[config.mk]
export PLATFORM = ihp-sg13g2
export DESIGN_NAME = mac_neuron_unit_flat
export DESIGN_NICKNAME = d
export VERILOG_FILES = /design/src/rtl/mac_neuron_unit_if.sv /design/src/rtl/mac_neuron_unit.sv /design/src/flat_wrapper.sv
export SDC_FILE = /design/constraint.sdc
export NUM_CORES = 1
export LEC_CHECK = 0
export ABC_AREA = 1
export BUFFER_PORTS_ARGS = -buffer_cell sg13g2_buf_2
export CAP_MARGIN = 20
export CORE_AREA = 35 35 162 165
export DETAILED_ROUTE_END_ITERATION = 7
export DIE_AREA = 0 0 197 200
export GPL_ROUTABILITY_DRIVEN = 0
export HOLD_SLACK_MARGIN = 0.03
export PLACE_DENSITY = 0.85
export SLEW_MARGIN = 20
export SYNTH_ARGS = -nofsm -noshare
export SYNTH_HDL_FRONTEND = slang
export SYNTH_SLANG_ARGS = --single-unit
[constraint.sdc]
create_clock -name clk -period 6.3 [get_ports clk]
set_clock_uncertainty 0.05 [all_clocks]
set_input_delay 1.26 -clock clk [delete_from_list [all_inputs] [get_ports clk]]
set_output_delay 1.26 -clock clk [all_outputs]
set_load 0.05 [all_outputs]
[src/rtl/mac_neuron_unit_if.sv]
// ============================================================================
// Module : mac_neuron_unit_if
// Brief  : Start/operand stream and result bundle of the MAC neuron engine.
// Rev    : 1.0  initial release
// ============================================================================
`default_nettype none

interface mac_neuron_unit_if #(
    parameter int DW = 8,
    parameter int N  = 4
);
    localparam int ACC_W = 2 * DW + $clog2(N);

    logic             start;
    logic             in_valid;
    logic [DW-1:0]    main_in;
    logic [DW-1:0]    weight_in;
    logic             in_ready;
    logic             busy;
    logic             done;
    logic [ACC_W-1:0] res_out;

    modport master (
        output start, in_valid, main_in, weight_in,
        input  in_ready, busy, done, res_out
    );

    modport slave (
        input  start, in_valid, main_in, weight_in,
        output in_ready, busy, done, res_out
    );
endinterface

`default_nettype wire

[src/rtl/mac_neuron_unit.sv]
// ============================================================================
// Module : mac_neuron_unit
// Brief  : Streaming N-term multiply-accumulate neuron; optional ReLU on the
//          result when MAC_NEURON_RELU_EN is defined.
// Rev    : 1.0  initial release
// ============================================================================
`default_nettype none

module mac_neuron_unit #(
    parameter int DW     = 8,
    parameter int N      = 4,
    parameter int SIGNED = 1
) (
    input  wire logic          clk,
    input  wire logic          rst,
    mac_neuron_unit_if.slave   bus
);
    localparam int ACC_W = 2 * DW + $clog2(N);
    localparam int CNT_W = $clog2(N + 1);
    localparam logic [CNT_W-1:0] C_LAST = CNT_W'(N - 1);

    typedef enum logic [1:0] {
        S_IDLE  = 2'd0,
        S_LOAD  = 2'd1,
        S_FLUSH = 2'd2,
        S_DONE  = 2'd3
    } state_t;

    state_t           state_q;
    logic [CNT_W-1:0] cnt_q;
    logic [ACC_W-1:0] acc_q;
    logic [ACC_W-1:0] prod_q;
    logic             pvld_q;
    logic             in_ready_q;
    logic             busy_q;
    logic             done_q;
    logic [ACC_W-1:0] res_q;

    logic             hs_d;
    logic [ACC_W-1:0] prod_d;
    logic [ACC_W-1:0] sum_d;
    logic [ACC_W-1:0] res_d;

    assign hs_d = bus.in_valid && in_ready_q;

    // Operands are widened to 2*DW before multiplying so the full product is kept.
    generate
        if (SIGNED != 0) begin : g_signed
            logic signed [2*DW-1:0] w_prod_s;
            assign w_prod_s = $signed({{DW{bus.main_in[DW-1]}}, bus.main_in})
                            * $signed({{DW{bus.weight_in[DW-1]}}, bus.weight_in});
            assign prod_d   = ACC_W'(w_prod_s);
        end else begin : g_unsigned
            logic [2*DW-1:0] w_prod_u;
            assign w_prod_u = {{DW{1'b0}}, bus.main_in} * {{DW{1'b0}}, bus.weight_in};
            assign prod_d   = ACC_W'(w_prod_u);
        end
    endgenerate

    assign sum_d = acc_q + (pvld_q ? prod_q : '0);

`ifdef MAC_NEURON_RELU_EN
    assign res_d = ((SIGNED != 0) && sum_d[ACC_W-1]) ? '0 : sum_d;
`else
    assign res_d = sum_d;
`endif

    always_ff @(posedge clk or posedge rst) begin
        if (rst) begin
            state_q    <= S_IDLE;
            cnt_q      <= '0;
            acc_q      <= '0;
            prod_q     <= '0;
            pvld_q     <= 1'b0;
            in_ready_q <= 1'b0;
            busy_q     <= 1'b0;
            done_q     <= 1'b0;
            res_q      <= '0;
        end else begin
            pvld_q <= hs_d;
            done_q <= 1'b0;
            if (hs_d) begin
                prod_q <= prod_d;
            end
            if (pvld_q) begin
                acc_q <= sum_d;
            end
            case (state_q)
                S_IDLE: begin
                    if (bus.start) begin
                        state_q    <= S_LOAD;
                        in_ready_q <= 1'b1;
                        busy_q     <= 1'b1;
                        acc_q      <= '0;
                        cnt_q      <= '0;
                        pvld_q     <= 1'b0;
                    end
                end
                S_LOAD: begin
                    if (hs_d) begin
                        cnt_q <= cnt_q + CNT_W'(1);
                        if (cnt_q == C_LAST) begin
                            state_q    <= S_FLUSH;
                            in_ready_q <= 1'b0;
                        end
                    end
                end
                S_FLUSH: begin
                    // Last product is still in prod_q; fold it straight into the result.
                    state_q <= S_DONE;
                    busy_q  <= 1'b0;
                    done_q  <= 1'b1;
                    res_q   <= res_d;
                end
                S_DONE: begin
                    state_q <= S_IDLE;
                end
                default: begin
                    state_q <= S_IDLE;
                end
            endcase
        end
    end

    assign bus.in_ready = in_ready_q;
    assign bus.busy     = busy_q;
    assign bus.done     = done_q;
    assign bus.res_out  = res_q;

endmodule

`default_nettype wire

[src/flat_wrapper.sv]
// flat-port wrapper written by rule: the top's interface ports become plain ports
module mac_neuron_unit_flat 
#(
    parameter int DW     = 8,
    parameter int N      = 4,
    parameter int SIGNED = 1
)
  (clk, rst, bus_start, bus_in_valid, bus_main_in, bus_weight_in, bus_in_ready, bus_busy, bus_done, bus_res_out);
  mac_neuron_unit_if #(.DW(DW), .N(N)) bus_i ();
  input  wire logic clk;
  input  wire logic rst;
  input wire logic [$bits(bus_i.start)-1:0] bus_start;
  input wire logic [$bits(bus_i.in_valid)-1:0] bus_in_valid;
  input wire logic [$bits(bus_i.main_in)-1:0] bus_main_in;
  input wire logic [$bits(bus_i.weight_in)-1:0] bus_weight_in;
  output wire logic [$bits(bus_i.in_ready)-1:0] bus_in_ready;
  output wire logic [$bits(bus_i.busy)-1:0] bus_busy;
  output wire logic [$bits(bus_i.done)-1:0] bus_done;
  output wire logic [$bits(bus_i.res_out)-1:0] bus_res_out;
  assign bus_i.start = bus_start;
  assign bus_i.in_valid = bus_in_valid;
  assign bus_i.main_in = bus_main_in;
  assign bus_i.weight_in = bus_weight_in;
  assign bus_in_ready = bus_i.in_ready;
  assign bus_busy = bus_i.busy;
  assign bus_done = bus_i.done;
  assign bus_res_out = bus_i.res_out;
  mac_neuron_unit #(.DW(DW), .N(N), .SIGNED(SIGNED)) u_core (.clk(clk), .rst(rst), .bus(bus_i));
endmodule
==> reports/qor.yml, run 1 <==
power_mw: 2.06
root_buffer: "buf_4"
synth-seq-area-share_pct: 29.1
finalSetupViolations: 0
rsz0062_at_grt: "no"
num_io_pins: 41
timing_hold_violations_final: 0
synthCells: 825
fp.dieArea_mm2: 0.0394
setup_ws_ns: 2.92
cellPowerDensity_mw_per_mm2: 191
grt_max_degree: 17
vias_per_cell: 5.72
numCtsBuffers: 17
yosysUniqueCellTypes: 31
slew_headroom_pct: 88.2
tapCellCount: 0
grt_first_pass_wirelength_um: 28000
period_needed_ns: 3.38
synth_flop_cell: "dfrbpq_1"
ir_drop_uv: 6960
grt_use_total_pct: 5.76
overflow: 0
worst-endpoint-required_ns: 6.45
port-buffer-count: 40
routed_wl_um: 16900
num_vias: 5070
tightestPinTransition_ns: 0.296
syn-num-nets: 845
synthTopCellsByArea: "dfrbpq_1, xnor2_1, nand2_1"
hold_class: "reg -> reg"
design.core.area_mm2: 0.0158
fin_cells: 887
grt_antenna_before_repair: 0
place_ws_ns: 2.59
critPathLaunchType: "input pin"
synth_area_mm2: 0.0103
cts_tree: "done"
final_nets: 906
drive_gt1_share_pct: 13.6
area_delta_synth_final_pct: 4.73
hold_buffers: 0
synth_seq_cells: 61
fill_cells: 809
rows: 33
synthMostInstantiatedCell: "nand2_1"
violations: "fanout limit"
max_freq_mhz: 296
drv_slew: 0
drv_cap: 0
crit_arrival_ns: 3.53
synth_top_area_share_pct: 29.1
cts_buffer_depth: 2
start_util_pct: 65.0
htreeDepth: 4
avgSynthCellArea_um2: 12.5
dr.pass1.iters: 4
yosysWarningCount: 1
worstPathMaxFanout: 6
cts_setup_buffers: 0
crit_type: "in -> reg"
cts.sinks: 61
cts_resized: 0
synth_common_cells: "nand2_1, nor2_1, xnor2_1"
die_h_um: 200
grt_pass1_vias: 5012
fin_tns_setup_ns: 0
post_drt_wl_per_cell_um: 19.0
p_leak_nw: 372
outcome: "finished with violations"
dp_cells: 867
fin_crit_sh_pct: 53.6
clock_latency_ns: 0.33
hpwl_um: 14300
die_w_um: 197
num_antenna_cells: 0
route.detailed.drc: 0
synth.largest_area_cell: "dfrbpq_1"
drt_iter0_drc: 249
drv_fanout: 1
end_kind: "register"
ant_nets: 0
regToRegSetupSlack_ns: 3.71
clkSlewWorstSetupHoldPaths_ns: 0.03
-- critical path: stages --
cell and delay [ns]:
buf_2 0.13, inv_8 0.04, buf_1 0.14, nor2_2 0.08
xnor2_1 0.13, xnor2_1 0.14, xnor2_1 0.14, xor2_1 0.17
xor2_1 0.17, xor2_1 0.17, xor2_1 0.17, xnor2_1 0.13
xor2_1 0.18, nand2_2 0.08, nand2_1 0.05, nand2_1 0.07
nand2_2 0.05, nand2_2 0.05, nand2_2 0.03, xnor2_1 0.09
a21oi_2 0.06
-- sequential cells by signal, summed over array words and instances (netlist names) --
signal,cells
u_core.cnt_q,3
u_core.pvld_q,1
u_core.bus.res_out,18
u_core.bus.busy,1
u_core.state_q,2
u_core.prod_q,16
u_core.acc_q,18
u_core.bus.done,1
u_core.bus.in_ready,1
-- metal layers --
metal | share of wire (%) | GRT usage (%) | routed length (µm) | up-vias
Metal1 | - | - | - | 2755
Metal2 | 51 | 14.2 | 8600 | 2167
Metal3 | 43 | 9.09 | 7310 | 148
Metal4 | 5.6 | 0.344 | 938 | 0
Metal5 | 0 | 0 | 0 | -
-- path summary, 6_finish.rpt --
check / from / end / depth (start not counted)
setup / recovery: bus_weight_in[7] / u_core.prod_q[13] / 21
hold / removal: u_core.cnt_q[1] / u_core.cnt_q[1] / 2
setup reg to reg: u_core.pvld_q / u_core.bus.res_out[16] / 25
hold reg to reg: u_core.cnt_q[1] / u_core.cnt_q[1] / 2
max in group asynchronous: rst / u_core.cnt_q[1] / 6
min in group asynchronous: rst / u_core.bus.res_out[2] / 3
-- report_power, final --
part	internal [mW]	total, mW	switching (mW)
Combinational	0.352	0.925	0.573
Clock	0.192	0.294	0.102
Sequential	0.773	0.839	0.0659
-- metrics by stage --
| step | instance area (µm²) | hold WS [ns] | utilization, % |
|---|---|---|---|
| after floorplan | 10300 | 0.211 | - |
| after global placement | 10400 | 0.225 | 65.5 |
| after detailed placement | 10400 | 0.224 | 65.5 |
| after CTS | 10800 | 0.232 | 68.1 |
| after global routing | 10800 | 0.256 | 68.1 |
| final | 10800 | 0.231 | 68.1 |
-- layout make-up --
cell class | instances | area, µm² | share of cell area (%)
Multi-Input combinational cell | 643 | 6240 | 58.0
Sequential cell | 61 | 2990 | 27.8
Timing Repair Buffer | 72 | 595 | 5.53
Inverter | 91 | 533 | 4.95
Clock buffer | 17 | 392 | 3.64
Clock inverter | 3 | 16.3 | 0.152
-- cell usage in the layout (no fill, tap or decap), drive strengths merged --
| cell | netlist | routed |
|---|---|---|
| a21o | 8 | 8 |
| a21oi | 74 | 74 |
| a22oi | 4 | 4 |
| and2 | 7 | 7 |
| and3 | 3 | 3 |
| buf | 30 | 89 |
| dfrbpq | 61 | 61 |
| inv | 91 | 94 |
| nand2 | 181 | 181 |
| nand2b | 16 | 16 |
| nand3 | 61 | 61 |
| nand3b | 2 | 2 |
| nor2 | 105 | 105 |
| nor2b | 20 | 20 |
| nor3 | 6 | 6 |
| o21ai | 32 | 32 |
| or2 | 1 | 1 |
| xnor2 | 91 | 91 |
| xor2 | 32 | 32 |
-- cells by family (layout without fill, tap and decap cells) --
logic type / after synthesis / in the layout / synth area share [%]
simple gates: 402 / 402 / 32.4
buf+inv: 121 / 183 / 10.2
compound gates: 118 / 118 / 11.0
flops: 61 / 61 / 29.1
xor+xnor: 123 / 123 / 17.4
Power figures use the tool's default switching activity.
==> inputs of run 2 (changes only) <==
--- a/config.mk
+++ b/config.mk
@@ -5,15 +5,15 @@
 export SDC_FILE = /design/constraint.sdc
 export NUM_CORES = 1
 export LEC_CHECK = 0
-export ABC_AREA = 1
+export ABC_AREA = 0
 export BUFFER_PORTS_ARGS = -buffer_cell sg13g2_buf_2
 export CAP_MARGIN = 20
-export CORE_AREA = 35 35 162 165
+export CORE_AREA = 35 35 178 181
 export DETAILED_ROUTE_END_ITERATION = 7
-export DIE_AREA = 0 0 197 200
+export DIE_AREA = 0 0 213 216
 export GPL_ROUTABILITY_DRIVEN = 0
 export HOLD_SLACK_MARGIN = 0.03
-export PLACE_DENSITY = 0.85
+export PLACE_DENSITY = 0.78
 export SLEW_MARGIN = 20
 export SYNTH_ARGS = -nofsm -noshare
 export SYNTH_HDL_FRONTEND = slang
==> constraint.sdc (replaced) <==
create_clock -name clk -period 3.1 [get_ports clk]
set_clock_uncertainty 0.05 [all_clocks]
set_input_delay 0.62 -clock clk [delete_from_list [all_inputs] [get_ports clk]]
set_output_delay 0.62 -clock clk [all_outputs]
set_load 0.05 [all_outputs]
==> run 2 against run 1 <==
  * Setup slack worse by 2.7 ns
  * Area after synthesis rose by 11%
  * Critical endpoint is now u_core.prod_q[15]
  * The flow still finishes with violations (fanout limit)
  * Count of clock-buffer cells in the layout stayed put
==> reports/qor.yml, run 2 <==
synth_simple_gate_area_share_pct: 27.5
finalSetupViolations: 0
whs_ns: 0.229
path_delay_family: "compound AO/OA/AOI/OAI gates"
cpMaxStageDelayCell: "a21oi_1"
crit_start: "bus_weight_in[3]"
ant_nets: 0
max_freq_mhz: 345
layout_common_cells: "nand2_1, o21ai_1, buf_1"
grt_first_pass_wirelength_um: 34600
die_h_um: 216
numCtsBuffers: 17
critPathLaunchType: "input pin"
final_area_mm2: 0.0131
start_util_pct: 57.5
synthMuxAreaShare_pct: 1.11
drv_fanout: 1
routed_wl_um: 20900
timing.rr.start: "u_core.acc_q[3]"
tapCellCount: 0
fin_tns_setup_ns: 0
crit_path_cell_trace: "buf_2, buf_1, nand4_1, a21oi_1, xnor2_1, xnor2_1, o21ai_1, a21oi_2, xnor2_1, a221oi_1, a21o_2, a21o_2, a221oi_1, nor2b_2, o21ai_1, a221oi_1, a21o_1"
dr.pass1.iters: 5
fin_crit_sh_pct: 93.6
grt_antenna_before_repair: 0
root_buffer: "buf_8"
metal2_length_um: 11200
fp.dieArea_mm2: 0.0460
worstPathMaxFanout: 8
drv_slew: 0
cts.sinks: 61
r2r_end: "u_core.bus.res_out[17]"
rr_worst_depth: 16
synth-seq-area-share_pct: 26.1
outcome: "finished with violations"
synth_compound_area_share_pct: 19.7
htreeDepth: 4
num_io_pins: 41
end_kind: "register"
grt_pass1_vias: 6065
violations: "fanout limit"
synth_xor_area_share_pct: 18.1
tightestPinTransition_ns: 0.318
placed_area_mm2: 0.0122
synth_area_mm2: 0.0115
rows: 37
synth_seq_cells: 61
die_w_um: 213
avgSynthCellArea_um2: 12.4
crit_arrival_ns: 3.03
cts_buffer_depth: 2
drv_cap: 0
cellPowerDensity_mw_per_mm2: 379
dp_cells: 1023
grt_use_total_pct: 5.95
path_buf_inv: 2
drt_iter0_drc: 277
cp.depth: 17
top_layer_used: "Metal4"
wl_metal4_um: 763
synth_top_area_share_pct: 26.1
num_antenna_cells: 0
yosysWarningCount: 1
synth_flop_cell: "dfrbpq_1"
grt_max_degree: 17
synthCells: 926
crit_end: "u_core.prod_q[15]"
yosysUniqueCellTypes: 35
p_leak_nw: 509
clkSlewWorstSetupHoldPaths_ns: 0.03
route.detailed.drc: 0
fin_cells: 1051
synthTopCellsByArea: "dfrbpq_1, xnor2_1, o21ai_1"
period_needed_ns: 2.90
area_delta_synth_final_pct: 13.9
ir_drop_uv: 6030
clock_latency_ns: 0.29
synth_common_cells: "nand2_1, o21ai_1, xnor2_1"
vias_per_cell: 5.89
regToRegSetupSlack_ns: 0.37
cts_tree: "done"
port-buffer-count: 40
syn-num-nets: 946
post_drt_wl_per_cell_um: 19.8
drive_gt1_share_pct: 8.28
hold_class: "reg -> reg"
cp_slowest_stage_delay_ns: 0.20
crit_type: "in -> reg"
synth.largest_area_cell: "dfrbpq_1"
final_common_cell: "nand2_1"
hpwl_um: 16600
synth_comb_area_leader: "simple AND/OR/NAND/NOR gates"
final_nets: 1070
worst-endpoint-required_ns: 3.23
synthMostInstantiatedCell: "nand2_1"
timing_hold_violations_final: 0
wl_metal3_um: 8860
num_vias: 6194
overflow: 0
hold_buffers: 0
slew_headroom_pct: 87.3
design.core.area_mm2: 0.0199
==> run 2: cell types whose count changed after synthesis, sizes merged, moves of 27 or more <==
cell   change
buf       +41
nand3     -36
nand2     -27
inv       -53
o21ai     +89
nor2      -40
a21oi     -30
==> run 2: layout make-up <==
type	count	area [µm²]
clock buffer	17	749
clock inverter	3	16.3
fill	1049	6880
inverter	38	209
multi-input combinational	756	7620
sequential	61	2990
timing repair buffer	176	1470
==> run 2: layer usage <==
layer | GRT usage [%] | vias to the layer above
Metal4 | 0.221 | 0
Metal2 | 14.6 | 2694
Metal5 | 0 | -
Metal1 | - | 3385
Metal3 | 9.43 | 115
==> run 2: power breakdown <==
group          internal, mW  switching (mW)
clock network         0.772           0.277
logic                 0.900            1.20
registers              1.58           0.212
total                  3.25            1.69
==> run 2: cell families after synthesis <==
family / Yosys count
buf+inv: 109
compound gates: 226
simple gates: 380
flops: 61
mux: 7
xor+xnor: 143
==> run 2: timing repair <==
item	CTS	global route
setup buffers	0	8
setup endpoints to repair	0	2
hold endpoints to repair	0	0
gates resized for setup	0	3
==> run 2: worst register-to-register path, stage by stage, from the launching register on <==
cell and delay (ns):
dfrbpq_1 0.24, nor3_1 0.11, o21ai_1 0.10, and2_1 0.11, a221oi_1 0.20, o21ai_1 0.18
nand4_1 0.09, nand4_1 0.22, nand4_1 0.11, nand3b_1 0.18, and2_1 0.16, o21ai_1 0.10
o21ai_1 0.07, a22oi_1 0.20, mux2_1 0.23, xnor2_1 0.13, mux2_1 0.14
==> run 2: worst min-delay path by stage <==
stage	startpoint	endpoint	slack [ns]	cells past startpoint
floorplan	u_core.prod_q[9]	u_core.prod_q[9]	0.22	2
global placement	u_core.bus.res_out[14]	u_core.bus.res_out[14]	0.22	2
detailed placement	u_core.bus.res_out[15]	u_core.bus.res_out[15]	0.23	2
CTS	u_core.bus.res_out[1]	u_core.bus.res_out[1]	0.23	2
global route	u_core.bus.res_out[8]	u_core.bus.res_out[8]	0.24	2
finish	u_core.bus.res_out[9]	u_core.bus.res_out[9]	0.23	2
==> run 2: metrics by stage <==
| stage | power, mW | util, % | setup WS (ns) |
|---|---|---|---|
| finish | 4.94 | 65.5 | 0.199 |
| global route | 5.27 | 65.5 | -0.00566 |
| floorplan | 3.40 | - | 0.0654 |
| global placement | 3.80 | 61.3 | -0.0127 |
| detailed placement | 3.85 | 61.3 | -0.0880 |
| CTS | 4.94 | 65.1 | 0.219 |
==> inputs of run 3 (changes only) <==
--- a/config.mk
+++ b/config.mk
@@ -8,13 +8,11 @@
 export ABC_AREA = 0
 export BUFFER_PORTS_ARGS = -buffer_cell sg13g2_buf_2
 export CAP_MARGIN = 20
-export CORE_AREA = 35 35 178 181
+export CORE_AREA = 35 35 206 209
 export DETAILED_ROUTE_END_ITERATION = 7
-export DIE_AREA = 0 0 213 216
+export DIE_AREA = 0 0 241 244
 export GPL_ROUTABILITY_DRIVEN = 0
 export HOLD_SLACK_MARGIN = 0.03
-export PLACE_DENSITY = 0.78
-export SLEW_MARGIN = 20
 export SYNTH_ARGS = -nofsm -noshare
 export SYNTH_HDL_FRONTEND = slang
 export SYNTH_SLANG_ARGS = --single-unit
==> run 3 against run 2 <==
  * The run still ends with fanout limit unresolved
  * Largest power group unchanged
  * Power rose by 0.30%
  * Register-to-register slack barely moved
  * Sequential cell count did not move
  * Final area rose by 2.1%
  * Critical path type unchanged
  * Worst hold slack barely moved
  * Fmax rose by 1.4%
  * First-iteration DRC count fell by 1.8%
  * Critical path depth rose by 2
  * Die area rose by 28%
  * Via count rose by 1.1%
  * Setup slack improved by 0.040 ns
  * Cell count rose by 3.6%
==> reports/qor.yml, run 3 (same netlist as run 2, synthesis figures left out) <==
fin_crit_sh_pct: 92.3
drive_gt1_share_pct: 8.17
regToRegSetupSlack_ns: 0.38
die_h_um: 244
wl_metal4_um: 504
cellPowerDensity_mw_per_mm2: 372
drv_cap: 0
worst-endpoint-required_ns: 3.23
timing_hold_violations_final: 0
cts_buffer_depth: 2
drv_fanout: 1
fill_cells: 1890
tightestPinTransition_ns: 0.305
place_ws_ns: -0.0693
worstHoldPathCells: 2
hold_class: "reg -> reg"
multi_input_area_mm2: 0.00762
ant_nets: 0
layout_common_cells: "nand2_1, buf_1, o21ai_1"
regArea_mm2: 0.00299
rr_worst_depth: 16
grt_use_total_pct: 4.79
max_freq_mhz: 350
hpwl_um: 17600
crit_type: "in -> reg"
wl_metal3_um: 9710
tapCellCount: 0
slew_headroom_pct: 87.8
metal2_length_um: 10900
num_io_pins: 41
die_w_um: 241
rows: 45
vias_per_cell: 5.75
overflow: 0
worstPathMaxFanout: 6
clkSlewWorstSetupHoldPaths_ns: 0.03
crit_arrival_ns: 2.99
ir_drop_uv: 4490
grt_pass1_vias: 6352
end_kind: "register"
clock_latency_ns: 0.29
violations: "fanout limit"
rsz0062_at_grt: "no"
port-buffer-count: 40
outcome: "finished with violations"
hp-start: "u_core.bus.res_out[12]"
area_delta_synth_final_pct: 16.3
grt_max_degree: 17
drv_slew: 0
post_drt_wl_per_cell_um: 19.4
design.core.area_mm2: 0.0291
timing.rr.start: "u_core.prod_q[3]"
num_vias: 6263
grt_first_pass_wirelength_um: 35100
power_mw: 4.96
root_buffer: "buf_8"
numCtsBuffers: 17
final_nets: 1108
grt_antenna_before_repair: 0
dr.pass1.iters: 4
finalSetupViolations: 0
holdPathEnd: "u_core.bus.res_out[12]"
setup_ws_ns: 0.239
route.detailed.drc: 0
htreeDepth: 4
r2r_end: "u_core.bus.res_out[16]"
fp.dieArea_mm2: 0.0588
drt_iter0_drc: 272
routed_wl_um: 21100
cts.sinks: 61
start_util_pct: 39.4
num_antenna_cells: 0
cts_tree: "done"
critPathLaunchType: "input pin"
p_leak_nw: 1040
period_needed_ns: 2.86
[run 3: cell count changes in the layout (fill, tap and decap cells not counted)]
cell / before / now
nand2_1: 150 / 151
nand2_2: 4 / 3
a21oi_2: 1 / 2
a21oi_1: 43 / 42
buf_2: 53 / 57
nor3_2: 1 / 0
buf_4: 2 / 1
buf_1: 116 / 151
nor3_1: 20 / 21
[run 3: worst max-delay path by stage]
stage | startpoint | to | slack (ns) | depth (start not counted)
CTS | bus_weight_in[4] | u_core.prod_q[15] | 0.24 | 17
floorplan | bus_weight_in[5] | u_core.prod_q[15] | 0.07 | 18
global route | bus_weight_in[4] | u_core.prod_q[12] | 0.001 | 20
global placement | bus_weight_in[4] | u_core.prod_q[14] | -0.01 | 20
detailed placement | bus_weight_in[4] | u_core.prod_q[15] | -0.07 | 17
finish | bus_weight_in[4] | u_core.prod_q[15] | 0.24 | 19
[run 3: final cells by class]
cell class / count / area share (%)
clock buffers: 17 / 5.62
clock inverters: 3 / 0.123
inverters: 38 / 1.57
multi-input cells: 756 / 57.2
flip-flops and latches: 61 / 22.4
repair buffers: 214 / 13.1
[run 3: critical path: stages]
cell and delay [ns]:
buf_2 0.10, buf_8 0.10, a22oi_1 0.06, o21ai_1 0.20
buf_1 0.16, o21ai_1 0.07, a22oi_1 0.11, a21o_1 0.15
nor2_1 0.05, a221oi_1 0.18, xnor2_1 0.19, a221oi_1 0.08
a21o_1 0.15, a21o_2 0.14, a221oi_1 0.14, nor2b_2 0.14
o21ai_1 0.09, a221oi_1 0.17, a21o_1 0.10
[run 3: layer usage]
| metal | track usage (%) | share of wire (%) |
|---|---|---|
| Metal4 | 0.0962 | 2.4 |
| Metal5 | 0 | 0 |
| Metal3 | 8.20 | 46 |
| Metal2 | 11.2 | 52 |
[run 3: repair_timing]
action,CTS,global route
resized for setup,0,1
endpoints found under the setup margin,0,2
setup buffers,0,1
hold buffers,0,0
[run 3: per-stage QoR]
stage	hold slack [ns]	setup TNS (ns)	util (%)	cell area, µm²	std cells
after detailed placement	0.225	-0.154	43.2	12500	1068
after floorplan	0.220	0	-	11500	926
after global routing	0.243	0	45.8	13300	1089
after CTS	0.233	0	45.8	13300	1088
final	0.229	0	45.8	13300	1089
after global placement	0.220	-0.0135	43.2	12500	1068
[run 3: power by group]
| group | internal, mW | switching (mW) |
|---|---|---|
| clock | 0.773 | 0.279 |
| sequential | 1.58 | 0.209 |
| combinational | 0.921 | 1.19 |
